**src/rtl/midi_pkg.sv**
```systemverilog
// Shared constants and encodings for the MIDI note decoder slice.
package midi_pkg;

  localparam logic [3:0] ST_NOTE_OFF = 4'h8;
  localparam logic [3:0] ST_NOTE_ON  = 4'h9;
  localparam logic [3:0] ST_CC       = 4'hB;
  localparam logic [3:0] ST_PROG     = 4'hC;
  localparam logic [3:0] ST_CHPRESS  = 4'hD;

  localparam logic [6:0] CC_ALL_NOTES_OFF = 7'd123;

  typedef enum logic [2:0] {
    PS_IDLE    = 3'b001,
    PS_WAIT_D1 = 3'b010,
    PS_WAIT_D2 = 3'b100
  } parse_state_e;

  typedef enum logic [2:0] {
    RK_NONE,
    RK_NOTE_OFF,
    RK_NOTE_ON,
    RK_CC,
    RK_SKIP1,
    RK_SKIP2
  } run_kind_e;

  typedef enum logic [1:0] {
    BC_DATA,
    BC_CHAN_STATUS,
    BC_SYS_COMMON,
    BC_REALTIME
  } byte_class_e;

endpackage

```
**src/rtl/midi_byte_classify.sv**
```systemverilog
// Combinational classifier: byte class plus the running kind a status byte would select.
module midi_byte_classify
  import midi_pkg::*;
#(
  parameter logic [3:0] CHANNEL = 4'd0
) (
  input  logic [7:0]  byte_i,
  output byte_class_e cls_o,
  output run_kind_e   kind_o
);

  logic [3:0] hiNib;
  logic       chanMatch;

  assign hiNib     = byte_i[7:4];
  assign chanMatch = (byte_i[3:0] == CHANNEL);

  always_comb begin
    cls_o = BC_DATA;
    if (!byte_i[7])
      cls_o = BC_DATA;
    else if (hiNib != 4'hF)
      cls_o = BC_CHAN_STATUS;
    else if (byte_i[3])
      cls_o = BC_REALTIME;
    else
      cls_o = BC_SYS_COMMON;
  end

  // Program change / channel pressure carry one data byte regardless of channel.
  always_comb begin
    kind_o = RK_NONE;
    if (byte_i[7] && hiNib != 4'hF) begin
      if (hiNib == ST_PROG || hiNib == ST_CHPRESS)
        kind_o = RK_SKIP1;
      else if (chanMatch && hiNib == ST_NOTE_OFF)
        kind_o = RK_NOTE_OFF;
      else if (chanMatch && hiNib == ST_NOTE_ON)
        kind_o = RK_NOTE_ON;
      else if (chanMatch && hiNib == ST_CC)
        kind_o = RK_CC;
      else
        kind_o = RK_SKIP2;
    end
  end

endmodule

```
**src/rtl/midi_note_decoder.sv**
```systemverilog
// Serial-MIDI parser producing monophonic note_on/note_off strobes, gate, note and velocity.
module midi_note_decoder
  import midi_pkg::*;
#(
  parameter logic [3:0] CHANNEL   = 4'd0,
  parameter bit         RETRIGGER = 1'b1
) (
  input  logic       clk,
  input  logic       rst_b,
  input  logic [7:0] rx_data,
  input  logic       rx_valid,
  output logic       note_on,
  output logic       note_off,
  output logic       gate,
  output logic [6:0] note,
  output logic [6:0] velocity,
  output logic [7:0] drop_cnt
);

  byte_class_e  byteCls;
  run_kind_e    byteKind;
  parse_state_e state_q, state_d;
  run_kind_e    kind_q, kind_d;
  logic [6:0]   d1_q, d1_d;
  logic [6:0]   note_q, note_d;
  logic [6:0]   vel_q, vel_d;
  logic         gate_q, gate_d;
  logic         on_q, on_d;
  logic         off_q, off_d;
  logic [7:0]   drop_q, drop_d;
  logic [6:0]   dataByte;

  midi_byte_classify #(.CHANNEL(CHANNEL)) u_classify (
    .byte_i (rx_data),
    .cls_o  (byteCls),
    .kind_o (byteKind)
  );

  assign dataByte = rx_data[6:0];

  always_ff @(posedge clk or negedge rst_b) begin
    if (!rst_b) begin
      state_q <= PS_IDLE;
      kind_q  <= RK_NONE;
      d1_q    <= '0;
      note_q  <= '0;
      vel_q   <= '0;
      gate_q  <= 1'b0;
      on_q    <= 1'b0;
      off_q   <= 1'b0;
      drop_q  <= '0;
    end else begin
      state_q <= state_d;
      kind_q  <= kind_d;
      d1_q    <= d1_d;
      note_q  <= note_d;
      vel_q   <= vel_d;
      gate_q  <= gate_d;
      on_q    <= on_d;
      off_q   <= off_d;
      drop_q  <= drop_d;
    end
  end

  always_comb begin
    state_d = state_q;
    kind_d  = kind_q;
    d1_d    = d1_q;
    note_d  = note_q;
    vel_d   = vel_q;
    gate_d  = gate_q;
    on_d    = 1'b0;
    off_d   = 1'b0;
    drop_d  = drop_q;
    if (rx_valid) begin
      unique case (byteCls)
        BC_REALTIME: ;
        BC_SYS_COMMON: begin
          kind_d  = RK_NONE;
          state_d = PS_IDLE;
        end
        // Any channel status restarts the message, discarding a partial one.
        BC_CHAN_STATUS: begin
          kind_d  = byteKind;
          state_d = PS_WAIT_D1;
        end
        BC_DATA: begin
          unique case (state_q)
            PS_IDLE: begin
              if (drop_q != 8'hFF)
                drop_d = drop_q + 8'd1;
            end
            PS_WAIT_D1: begin
              d1_d    = dataByte;
              state_d = (kind_q == RK_SKIP1) ? PS_WAIT_D1 : PS_WAIT_D2;
            end
            PS_WAIT_D2: begin
              state_d = PS_WAIT_D1;
              if (kind_q == RK_NOTE_ON && dataByte != 7'd0) begin
                note_d = d1_q;
                vel_d  = dataByte;
                gate_d = 1'b1;
                on_d   = !gate_q || RETRIGGER;
              end else if (kind_q == RK_NOTE_OFF || kind_q == RK_NOTE_ON) begin
                if (gate_q && d1_q == note_q) begin
                  gate_d = 1'b0;
                  off_d  = 1'b1;
                end
              end else if (kind_q == RK_CC && d1_q == CC_ALL_NOTES_OFF && gate_q) begin
                gate_d = 1'b0;
                off_d  = 1'b1;
              end
            end
            default: state_d = PS_IDLE;
          endcase
        end
        default: ;
      endcase
    end
  end

  assign note_on  = on_q;
  assign note_off = off_q;
  assign gate     = gate_q;
  assign note     = note_q;
  assign velocity = vel_q;
  assign drop_cnt = drop_q;

endmodule

```
**config.mk**
```make
export PLATFORM = ihp-sg13g2
export DESIGN_NAME = midi_note_decoder
export DESIGN_NICKNAME = d
export VERILOG_FILES = /design/src/rtl/midi_pkg.sv /design/src/rtl/midi_byte_classify.sv /design/src/rtl/midi_note_decoder.sv
export SDC_FILE = /design/constraint.sdc
export NUM_CORES = 1
export LEC_CHECK = 0
export CAP_MARGIN = 20
export CELL_PAD_IN_SITES_DETAIL_PLACEMENT = 2
export CELL_PAD_IN_SITES_GLOBAL_PLACEMENT = 2
export CORE_UTILIZATION = 44
export CTS_BUF_LIST = sg13g2_buf_4
export DETAILED_ROUTE_END_ITERATION = 12
export DONT_BUFFER_PORTS = 1
export PLACE_DENSITY_LB_ADDON = 0.1
export SYNTH_ARGS = -nofsm -noshare
export SYNTH_HDL_FRONTEND = slang
export SYNTH_SLANG_ARGS = --single-unit
```
**constraint.sdc**
```tcl
create_clock -name clk -period 1.25 [get_ports clk]
set_input_delay 0 -clock clk [delete_from_list [all_inputs] [get_ports clk]]
set_output_delay 0 -clock clk [all_outputs]
set_load 0.05 [all_outputs]
```
After elaboration in Yosys (flattened, before gate mapping):

Index checks and enable logic that the tools add are counted.

* logic and storage cells: 79
* input bits: 11
* bits in registers: 38

* add/subtract/negate cells: 1
* multiplexer cells: 27
* eq/ne operators: 20
* reduce and logical (&&, ||, !) cells: 22

Operators with widths (number)
* == test 4 bit, second input constant: 5
* two-way mux 3 bit: 6
* one-hot mux 3 bit (3 select lines): 2
* two-way mux 1 bit: 16
* == test 3 x 2 -> 1 bit, second input constant: 3
* adder 8 x 1 -> 8 bit, second input constant: 1
* logical AND 1 bit: 8
* inequality test 8 bit, second input constant: 1
* AND reduction 4 bit: 2
* == test 7 bit: 1
* == test 7 bit, second input constant: 1
* nonzero test 7 bit: 1
* == test 3 x 1 -> 1 bit, second input constant: 2
* == test 3 bit, second input constant: 2
* one-hot mux 3 bit (2 select lines): 1
* AND reduction 3 bit: 2
* nonzero test 3 bit: 2
* AND reduction 5 bit: 1
* logical NOT 4 bit: 1
* two-way mux 2 bit: 2
* inequality test 4 bit, second input constant: 1
* inequality test 3 x 2 -> 1 bit, second input constant: 1
* == test 2 x 1 -> 1 bit, second input constant: 1
* == test 2 bit, second input constant: 1
* other kinds (5): 6

Depth between registers and ports, before layout:

Gate-level depths: netlist of run 1.

* word-level depth: 9
* mapped depth: 6
* depth with buffers taken out: 4

Hierarchy:

Synthesis of run 1 repeated with hierarchy kept, for this count alone.

* cells, all modules: 177
* area total of the unflattened synthesis: 3467.1 µm²

By module, submodules not included
* midi_note_decoder: times used 1, sequential area each 1861.6 µm², cells an instance 162, area an instance 3318.3 µm²
* midi_byte_classify: times used 1, sequential area each 0.0 µm², cells an instance 15, area an instance 148.8 µm²

Least setup slack after synthesis of run 1:

Ideal clock, no wire load.

* path kind: register to register
* from: register drop_q[1], in the netlist drop_cnt[1]
* to: register drop_q[6], in the netlist drop_cnt[6]
* setup slack: 0.092 ns
* stages on the path, launching flop included: 5
* path buffers: 0
* arrival time: 1.036 ns
* library setup time: 0.122 ns
* cells stage by stage: dfrbpq_1 > nand3_1 > nor4_1 > nand2_1 > mux2_1

* cells in the longest elaborated chain, start to end: 2

RTL lines
* start, declared: RTL line midi_note_decoder.sv:30 `logic [7:0] drop_q, drop_d;`
* start signal, assigned: RTL line midi_note_decoder.sv:61 `drop_q <= drop_d;`
* branches (longest 2 deep; another with adder 8 x 1 -> 8 bit)

Parallel ways; which one is timed is not known.
A chain may end at the register's enable or synchronous reset.

Worst setup path after layout of run 1:

* from: input port rx_data[7]
* to: register kind_q[0]

* cells in the longest elaborated chain, start to end: 7

RTL lines
* start, declared: RTL line midi_note_decoder.sv:10 `input logic [7:0] rx_data,`
* == test 4 bit: RTL line midi_byte_classify.sv:38 `else if (chanMatch && hiNib == ST_NOTE_ON)`
* logical AND 1 bit: RTL line midi_byte_classify.sv:38
* two-way mux 3 bit: RTL line midi_byte_classify.sv:38
* two-way mux 3 bit: RTL line midi_byte_classify.sv:36 `else if (chanMatch && hiNib == ST_NOTE_OFF)`
* two-way mux 3 bit: RTL line midi_byte_classify.sv:34 `if (hiNib == ST_PROG || hiNib == ST_CHPRESS)`
* two-way mux 3 bit: RTL line midi_byte_classify.sv:33 `if (byte_i[7] && hiNib != 4'hF) begin`
* one-hot mux 3 bit (2 select lines): RTL line midi_note_decoder.sv:76 `unique case (byteCls)`
* end signal, assigned: RTL line midi_note_decoder.sv:54 `kind_q <= kind_d;`
* end, declared: RTL line midi_note_decoder.sv:23 `run_kind_e kind_q, kind_d;`

Parallel ways exist; a longest one is shown, timed or not.

==> reports/metrics.cfg, run 1 <==
[sta]
post_route_worst_hold_slack_ns = 0.0221
finalCritPeriodShare_pct = 96.5
worst_rel_slew_slack_pct = 84.8
final_hold_viols = 0
fin_skew_ns = 0.00136
fanout_violations = 0
timing.fmax_ghz = 0.829
drv_slew = 0
grt_setup_unrepaired = no
tightestPinTransition_ns = 0.380
report.final.setup_viol = 0
timing.final.crit_period_ns = 1.21
totalNegativeSetupSlack_ns = 0

[clocking]
cts-root-to-sink-buffers = 2
cts_root_buf = sg13g2_buf_4
clock-sinks = 38
post_cts.resized_instances = 0
tritoncts_buffer_count = 9
clock_tree.htree_level_count = 3
postCtsSetupRepairBufs = 0
cts_tree = built
worst_setup_hold_path_clk_slew_ns = 0.04
worstSkewPairLatency_ns = 0.22

[synth]
synth_fp_nets = 171
yosys.area.top_type_share_pct = 55.6
mappedNetlistArea_um2 = 3350
post_synth_xor_area_fraction_pct = 5.20
synth_simple_gate_area_share_pct = 17.0
combinational_family_with_the_most_area_after_synthesis = simple AND/OR/NAND/NOR gates
synth.largest_area_cell = sg13g2_dfrbpq_1
compound_gate_fraction_of_synth_area_pct = 4.93
register_area_share_after_synthesis_pct = 55.6
synth_cell_types = 30
fraction_of_synthesized_area_in_multiplexers_pct = 13.3
synthesis.instances = 160
avg_synthesized_cell_area_um2 = 20.9
yosys_register_bits = 38
synth_top_cells_by_area = sg13g2_dfrbpq_1 (56%), sg13g2_mux2_1 (10%), sg13g2_xor2_1 (3.9%)
synthesis.yosys.warnings = 1

[run_status]
outcome = complete, no violations

[placed_design]
place_congestion = 0.482
place_inst = 176
detailed_place_hpwl_mm = 4.58
portBuffers = 0
detailed_place.area_um2 = 3410

[global_route]
globalRouteTotalUtil_pct = 6.55
grt_start_max_net_pins = 39
grt_remaining_overflow = 0
antenna_violations_before_repair = 0
grt_first_pass_wirelength_mm = 10.2
grt_pass1_vias = 1458

[worst_setup_path]
crit_family = buffers and inverters
element_type_at_the_critical_path_end = flop
critPathMostFrequentCell = sg13g2_dlygate4sd3_1
timing.critical_path.cells = dlygate4sd3_1, nand2_1, dlygate4sd3_1, o21ai_1, dlygate4sd3_1
worst_path_max_delay_cell = sg13g2_dlygate4sd3_1
worstPathBufferInverterCount = 3
arrival_ns = 1.31
data_required_time_at_the_worst_endpoint_ns = 1.36
critical_path.max_stage_delay_ns = 0.40
critical_path_peak_fanout = 3
timing_worst_setup_path_type = in2reg
worst_setup_path_start_kind = primary input

[die]
dieHeight_um = 122
dieArea_um2 = 14900
floorplan.core_area_um2 = 7220
floorplan.initialDensity_pct = 46.3
die_outline_width_um = 122
tap_cells = 0
floorplan.io_pins = 36
std_cell_rows = 22

[pwr]
p_seq_share_pct = 65.5
p_leak_uw = 0.233
report.power.total_uw = 3130
netSwitchingPower_uw = 726
power.share.switching_pct = 23.2
combPwrFrac_pct = 17.4
power.internal_uw = 2410
clock_power_share_pct = 17.1
power_density_nw_per_um2 = 827
vdd_ir_drop_max_mv = 5.62

[routing]
post-route-drc-count = 0
drt_first_pass_iters = 4
drt-vias-per-instance = 6.39
routed-via-count = 1310
totalWireLength_mm = 6.69
detailedRoute.firstIterationViolations = 80
route.detailed.wl_per_inst_um = 32.6
final_antenna_net_count = 0

[flow_run]
number_of_violations_of_the_max_capacitance_limit = 0

[final_layout]
final_cells = 205
area.growth.synth_to_final_pct = 13.1
insertedDiodeCount = 0
layout.cell_area.non_filler_um2 = 3790
final_cell_mix = sg13g2_dfrbpq_1 (38), sg13g2_buf_1 (23), sg13g2_mux2_1 (19)
nets = 216
most_common_library_cell_in_the_layout_ignoring_fill_and_taps = sg13g2_dfrbpq_1
drive_above_1_share_pct = 10.7

[min_path]
hold_path_class = in2reg

what timing repair did:
action                                  CTS  global route
endpoints found under the hold margin    58             0
endpoints found under the setup margin    0             0
hold buffers                             12             0
cell usage after synthesis:
cell,instances
sg13g2_nor4_1,6
sg13g2_a221oi_1,1
sg13g2_a21o_1,4
sg13g2_nand2_1,11
sg13g2_and2_1,3
sg13g2_nand2b_1,4
sg13g2_nand3_1,3
sg13g2_inv_1,9
sg13g2_o21ai_1,5
sg13g2_nor3_1,8
sg13g2_or2_2,1
sg13g2_or2_1,1
sg13g2_or4_1,3
sg13g2_or4_2,1
sg13g2_buf_8,1
sg13g2_dfrbpq_1,38
sg13g2_xor2_1,9
sg13g2_mux2_2,5
sg13g2_nor3_2,1
sg13g2_a21oi_1,6
sg13g2_or3_2,1
sg13g2_nor2b_1,1
sg13g2_mux2_1,19
sg13g2_nor2_1,6
sg13g2_xnor2_1,3
sg13g2_buf_16,1
sg13g2_nand3b_1,2
sg13g2_buf_4,1
sg13g2_nand4_1,4
sg13g2_nand2b_2,2
stage by stage:
step                      setup WS (ns)  utilization (%)
after floorplan                  0.0923                -
after global placement            0.133             47.1
after detailed placement          0.118             47.1
after CTS                      0.000434             51.8
after global routing             0.0193             52.4
final                            0.0439             52.4
area by class of cell:
| class | instances | area, um^2 |
|---|---|---|
| sequential | 38 | 1860 |
| clock buffer | 9 | 131 |
| fill | 427 | 3440 |
| clock inverter | 2 | 10.9 |
| inverter | 9 | 49.0 |
| timing repair buffer | 37 | 381 |
| multi-input combinational | 110 | 1350 |
registers in the layout, indices dropped and copies added, names as in the netlist:
signal and flops:
kind_q 3, velocity 7, note_off 1, d1_q 7, drop_cnt 8, note 7, gate 1, note_on 1
state_q 3
path summary, 6_finish.rpt:
check / startpoint / to / slack [ns] / cells after the start
hold reg to reg: drop_cnt[3] / drop_cnt[3] / 0.34 / 2
setup / recovery: rx_data[7] / kind_q[0] / 0.04 / 5
min in group asynchronous: rst_b / d1_q[0] / 0.46 / 2
hold / removal: rx_data[1] / gate / 0.02 / 3
setup reg to reg: state_q[2] / velocity[1] / 0.11 / 5
max in group asynchronous: rst_b / velocity[3] / 0.50 / 3
layer usage:
metal   vias to the layer above  wire, um  GRT usage (%)
Metal1                      690         -              -
Metal2                      611      3740           17.3
Metal3                        9      2900           9.78
Metal4                        0        57              0
Metal5                        -         0              0
power by group through the flow:
stage	clock network [uW]	logic (uW)	registers, uW
final	536	544	2050
after floorplan	0	237	2200
after detailed placement	0	493	2080
after global routing	596	594	2080
after global placement	0	479	2060
after CTS	555	547	2060
worst min-delay path, stage by stage:
cell	delay (ns)
sg13g2_nor4_1	0.03
sg13g2_o21ai_1	0.09
sg13g2_a21o_1	0.06
logic make-up after synthesis:
group / count (synthesis)
buffers and inverters: 12
flip-flops: 38
AND/OR/NAND/NOR: 58
multiplexers: 24
XOR/XNOR: 12
AO/OA/AOI/OAI: 16
Power figures use the tool's default switching activity.
==> inputs of run 2 (changes only) <==
Settings changed: CORE_UTILIZATION 44 to 43, CTS_BUF_LIST sg13g2_buf_4 to sg13g2_buf_16.
==> reports/metrics.cfg, run 2 (synthesis results as in run 1) <==
[sta]
drv_slew = 0  ; unchanged
fin_skew_ns = 0.00281  ; +0.00146 ns
final_hold_viols = 0  ; unchanged
fin_ws_ns = 0.111  ; +0.0672 ns
totalNegativeSetupSlack_ns = 0  ; unchanged
tightestPinTransition_ns = 0.353  ; -0.0272 ns
fanout_violations = 1  ; +1
grt_setup_unrepaired = no
timing.final.crit_period_ns = 1.14  ; -0.0672 ns
worst_rel_slew_slack_pct = 85.9  ; +1.1 points
finalCritPeriodShare_pct = 91.1  ; -5.4 points
report.final.setup_viol = 0  ; unchanged
timing.fmax_ghz = 0.878  ; +5.9%

[die]
floorplan.initialDensity_pct = 45.8  ; -0.51 points
tap_cells = 0  ; unchanged
die_outline_width_um = 123  ; +0.82%
std_cell_rows = 22  ; unchanged
floorplan.io_pins = 36  ; unchanged
dieArea_um2 = 15200  ; +1.7%
dieHeight_um = 123  ; +0.82%
floorplan.core_area_um2 = 7300  ; +1.1%

[global_route]
grt_first_pass_wirelength_mm = 10.8  ; +5.4%
antenna_violations_before_repair = 0  ; unchanged
grt_start_max_net_pins = 39  ; unchanged
grt_pass1_vias = 1495  ; +2.5%
grt_remaining_overflow = 0  ; unchanged
globalRouteTotalUtil_pct = 6.42  ; -0.12 points

[clocking]
cts_tree = built
tritoncts_buffer_count = 9  ; unchanged
worst_setup_hold_path_clk_slew_ns = 0.02  ; -0.02 ns
clock-sinks = 38  ; unchanged
cts_root_buf = sg13g2_buf_16
worstSkewPairLatency_ns = 0.16  ; -0.06 ns
clock_tree.htree_level_count = 3  ; unchanged
cts-root-to-sink-buffers = 2  ; unchanged

[flow_run]
number_of_violations_of_the_max_capacitance_limit = 0  ; unchanged

[final_layout]
largest_reg_flops = 8  ; unchanged
post-route-util_pct = 55.2  ; +2.8 points
insertedDiodeCount = 0  ; unchanged
most_common_library_cell_in_the_layout_ignoring_fill_and_taps = sg13g2_dfrbpq_1
area.growth.synth_to_final_pct = 20.5
nets = 208  ; -3.7%
drive_above_1_share_pct = 12.2  ; +1.5 points
final_cell_mix = sg13g2_dfrbpq_1 (38), sg13g2_mux2_1 (19), sg13g2_buf_1 (17)

[routing]
drt-vias-per-instance = 6.68  ; +4.5%
detailed_routed_wire_length_on_metal4_um = 22  ; -61%
detailedRoute.firstIterationViolations = 93  ; +16%
totalWireLength_mm = 6.80  ; +1.6%
route.detailed.wl_per_inst_um = 34.5  ; +5.7%
metal3_length_mm = 2.92  ; +0.79%
metal2_length_mm = 3.86  ; +3.2%
routed-via-count = 1316  ; +0.46%
drt_first_pass_iters = 4  ; unchanged
post-route-drc-count = 0  ; unchanged
final_antenna_net_count = 0  ; unchanged

[placed_design]
place_congestion = 0.478  ; -0.93%
detailedPlace.worstSlack_ns = 0.0863  ; -0.0313 ns
portBuffers = 0  ; unchanged
detailed_place_hpwl_mm = 4.70  ; +2.5%

[worst_setup_path]
critical_path.max_stage_delay_ns = 0.24  ; -0.16 ns
r2r_setup_slack_ns = 0.11  ; about the same
worstPathBufferInverterCount = 1  ; -2
worst_path_max_delay_cell = sg13g2_dfrbpq_1
worst_setup_path_start_kind = flop
crit_family = simple AND/OR/NAND/NOR gates
timing.critical_path.cells = nand3b_1, or4_1, nand2b_2, buf_2, mux2_2
timing_worst_setup_path_type = reg2reg
element_type_at_the_critical_path_end = flop
data_required_time_at_the_worst_endpoint_ns = 1.29  ; -0.07 ns
critical_path_peak_fanout = 6  ; +3
arrival_ns = 1.18  ; -0.13 ns

[run_status]
outcome = complete, but fails checks
violated_checks = fanout limit

[pwr]
vdd_ir_drop_max_mv = 6.72  ; +20%
power_density_nw_per_um2 = 1010  ; +22%
p_leak_uw = 0.230  ; -1.1%

[min_path]
hold_path_class = in2reg

[run 2: changes by cell type in the layout (fill, tap and decap cells not counted)]
cell	delta
sg13g2_dlygate4sd3_1	-3
sg13g2_buf_4	-8
sg13g2_nor4_2	+1
sg13g2_buf_1	-6
sg13g2_buf_16	+10
sg13g2_buf_2	-1
sg13g2_nor4_1	-1
[run 2: metal layers]
layer	GRT usage [%]	vias to the layer above	part of all wire, %
Metal5	0	-	0
Metal4	0	0	0.32
Metal3	9.55	5	43
Metal2	17.1	636	57
Metal1	-	675	-
[run 2: through the flow]
stage / instances / area (um^2) / power [uW] / hold slack (ns)
CTS: 196 / 3980 / 4060 / -0.0517
global route: 197 / 4030 / 4210 / 0.0232
global placement: 176 / 3410 / 2550 / 0.121
finish: 197 / 4030 / 4060 / 0.00580
floorplan: 160 / 3350 / 2440 / 0.0970
detailed placement: 176 / 3410 / 2570 / 0.118
[run 2: layout make-up]
cell class                 count  area (um^2)
clock buffer                   9          408
sequential                    38         1860
timing repair buffer          29          339
multi-input combinational    110         1360
clock inverter                 2         10.9
fill                         421         3270
inverter                       9         49.0
[run 2: timing repair]
action,4_1_cts,5_1_grt
gates resized for setup,0,1
setup buffers,0,0
hold endpoints to repair,53,38
hold buffers,9,1
setup endpoints to repair,0,1
[run 2: power by group]
| group | internal (uW) | switching [uW] | total, uW |
|---|---|---|---|
| registers | 1930 | 137 | 2060 |
| clock network | 1050 | 402 | 1450 |
| logic | 214 | 332 | 546 |
[run 2: path summary, 6_finish.rpt]
path,cells after the start,from,endpoint
setup reg to reg,5,state_q[2],note[5]
min in group asynchronous,1,rst_b,state_q[0]
max in group asynchronous,1,rst_b,drop_cnt[2]
hold / removal,3,rx_data[7],state_q[2]
setup / recovery,5,state_q[2],note[5]
hold reg to reg,1,kind_q[2],kind_q[2]
[run 2: worst min-delay path, delay by kind of cell]
kind	cells	cell delay (ns)
and+or+nand+nor	1	0.04
AOI/OAI and AO/OA	2	0.09
==> inputs of run 3 (changes only) <==
Settings changed: GPL_TIMING_DRIVEN from default to 0.
==> reports/metrics.cfg, run 3 (synthesis results as in run 1) <==
[pwr]
clock_power_share_pct = 35.8  ; about the same
p_leak_uw = 0.234  ; +1.7%
power_density_nw_per_um2 = 993  ; -1.4%
report.power.total_uw = 4040  ; -0.58%
p_seq_share_pct = 55.7  ; +4.9 points
combPwrFrac_pct = 8.4  ; -5.0 points
vdd_ir_drop_max_mv = 11.5  ; +71%
power.internal_uw = 3180  ; -0.17%
power.share.switching_pct = 21.1  ; -0.32 points
netSwitchingPower_uw = 853  ; -2.1%

[flow_run]
number_of_violations_of_the_max_capacitance_limit = 0  ; unchanged

[final_layout]
insertedDiodeCount = 0  ; unchanged
final_cells = 190  ; -3.6%
nets = 201  ; -3.4%
area.growth.synth_to_final_pct = 21.5
final_cell_mix = sg13g2_dfrbpq_1 (27), sg13g2_mux2_1 (19)
drive_above_1_share_pct = 20.5  ; +8.3 points
largest_reg_flops = 8  ; unchanged
most_common_library_cell_in_the_layout_ignoring_fill_and_taps = sg13g2_dfrbpq_1
post-route-util_pct = 55.7  ; +0.45 points

[run_status]
violated_checks = fanout limit
outcome = complete, but fails checks

[worst_setup_path]
critical_path_peak_fanout = 8  ; +2
crit_family = simple AND/OR/NAND/NOR gates
worst_path_max_delay_cell = sg13g2_dfrbpq_1
worst_setup_path_start_kind = flop
critical_path.max_stage_delay_ns = 0.20  ; -0.04 ns
element_type_at_the_critical_path_end = flop
worstPathBufferInverterCount = 3  ; +2
timing_worst_setup_path_type = reg2reg
arrival_ns = 1.23  ; +0.05 ns
data_required_time_at_the_worst_endpoint_ns = 1.29  ; about the same
critPathMostFrequentCell = sg13g2_nand2b_2
timing.critical_path.cells = nand2b_2, or4_1, nand2b_2, buf_8, buf_16, buf_4, mux2_1

[die]
floorplan.io_pins = 36  ; unchanged
std_cell_rows = 22  ; unchanged
tap_cells = 0  ; unchanged
die_outline_width_um = 123  ; unchanged
floorplan.core_area_um2 = 7300  ; unchanged
dieHeight_um = 123  ; unchanged
dieArea_um2 = 15200  ; unchanged
floorplan.initialDensity_pct = 45.8  ; unchanged

[global_route]
grt_remaining_overflow = 0  ; unchanged
globalRouteTotalUtil_pct = 6.10  ; -0.32 points
grt_start_max_net_pins = 39  ; unchanged
antenna_violations_before_repair = 0  ; unchanged
grt_first_pass_wirelength_mm = 10.3  ; -4.9%
grt_pass1_vias = 1459  ; -2.4%

[clocking]
cts_tree = built
cts_root_buf = sg13g2_buf_16
tritoncts_buffer_count = 9  ; unchanged
clock_tree.htree_level_count = 3  ; unchanged
worstSkewPairLatency_ns = 0.16  ; about the same
worst_setup_hold_path_clk_slew_ns = 0.02  ; about the same
clock-sinks = 38  ; unchanged
cts-root-to-sink-buffers = 2  ; unchanged

[sta]
fanout_violations = 1  ; unchanged
tightestPinTransition_ns = 0.353  ; +0.000109 ns
worst_rel_slew_slack_pct = 85.9  ; about the same
report.final.setup_viol = 0  ; unchanged
fin_skew_ns = 0.00219  ; -0.000625 ns
drv_slew = 0  ; unchanged
finalCritPeriodShare_pct = 95.2  ; +4.1 points
timing.fmax_ghz = 0.840  ; -4.3%
timing.final.crit_period_ns = 1.19  ; +0.0510 ns
fin_ws_ns = 0.0601  ; -0.0510 ns
final_hold_viols = 0  ; unchanged

[routing]
detailedRoute.firstIterationViolations = 50  ; -46%
totalWireLength_mm = 6.49  ; -4.6%
routed-via-count = 1296  ; -1.5%
metal3_length_mm = 2.83  ; -2.9%
post-route-drc-count = 0  ; unchanged
final_antenna_net_count = 0  ; unchanged
detailed_routed_wire_length_on_metal4_um = 41  ; +86%
drt_first_pass_iters = 4  ; unchanged
route.detailed.wl_per_inst_um = 34.1  ; -1.1%
metal2_length_mm = 3.61  ; -6.4%
drt-vias-per-instance = 6.82  ; +2.1%

[placed_design]
detailedPlace.worstSlack_ns = -0.205  ; -0.292 ns
portBuffers = 0  ; unchanged
detailed_place_hpwl_mm = 4.31  ; -8.2%
place_inst = 162  ; -8.0%
place_congestion = 0.473  ; -0.98%

[min_path]
hold_path_class = in2reg

-- run 3: cell count changes in the layout (fill, tap and decap cells not counted) --
| cell | change |
|---|---|
| sg13g2_dfrbpq_1 | -11 |
| sg13g2_dfrbpq_2 | +11 |
| sg13g2_buf_1 | -8 |
| sg13g2_buf_16 | +1 |
| sg13g2_buf_2 | -1 |
| sg13g2_buf_4 | +1 |
| sg13g2_buf_8 | +1 |
| sg13g2_dlygate4sd3_1 | -1 |
| sg13g2_nand2b_1 | -1 |
| sg13g2_nand2b_2 | +1 |
| sg13g2_nor3_1 | -1 |
| sg13g2_nor3_2 | +1 |
-- run 3: metrics by stage --
step / cell area (um^2) / TNS (ns) / hold WS [ns]
6_report: 4070 / 0 / 0.0236
2_1_floorplan: 3350 / 0 / 0.0970
3_5_place_dp: 3360 / -1.71 / 0.115
4_1_cts: 3940 / -0.00157 / -0.0531
3_3_place_gp: 3350 / -0.0364 / 0.120
5_1_grt: 4070 / -0.000948 / 0.0289
-- run 3: worst register-to-register path, stage by stage, from the launching register on --
cell,delay (ns)
sg13g2_dfrbpq_1,0.20
sg13g2_nand2b_2,0.12
sg13g2_or4_1,0.20
sg13g2_nand2b_2,0.12
sg13g2_buf_8,0.10
sg13g2_buf_16,0.08
sg13g2_buf_4,0.10
sg13g2_mux2_1,0.15
-- run 3: routing by layer --
layer	vias up	GRT usage [%]	share of wire [%]
Metal4	0	0	0.63
Metal3	12	9.29	44
Metal1	662	-	-
Metal2	622	16.0	56
Metal5	-	0	0
-- run 3: what timing repair did --
item,CTS,global route
hold endpoints to repair,52,38
setup buffers,1,7
hold buffers,8,1
resized for setup,4,12
pin swaps,1,3
setup endpoints to repair,10,14
-- run 3: power groups by stage --
| stage | logic, uW | registers, uW | clock network [uW] |
|---|---|---|---|
| 2_1_floorplan | 237 | 2200 | 0 |
| 3_3_place_gp | 267 | 2240 | 0 |
| 3_5_place_dp | 281 | 2250 | 0 |
| 4_1_cts | 306 | 2250 | 1460 |
| 5_1_grt | 381 | 2280 | 1510 |
| 6_report | 340 | 2250 | 1450 |
-- run 3: area by class of cell --
type / instances / area [um^2]
fill: 396 / 3240
multi-input combinational: 110 / 1380
timing repair buffer: 19 / 256
inverter: 9 / 49.0
clock inverter: 2 / 10.9
sequential: 38 / 1880
clock buffer: 9 / 408
buffer: 3 / 83.5
-- run 3: final timing paths --
check / endpoint / startpoint / slack [ns] / cells past startpoint
min in group asynchronous: state_q[1] / rst_b / 0.05 / 1
max: velocity[2] / kind_q[2] / 0.06 / 7
min: state_q[0] / rx_valid / 0.02 / 3
max in group asynchronous: drop_cnt[7] / rst_b / 1.16 / 1
min reg2reg: state_q[0] / state_q[0] / 0.34 / 1
max reg2reg: velocity[2] / kind_q[2] / 0.06 / 7
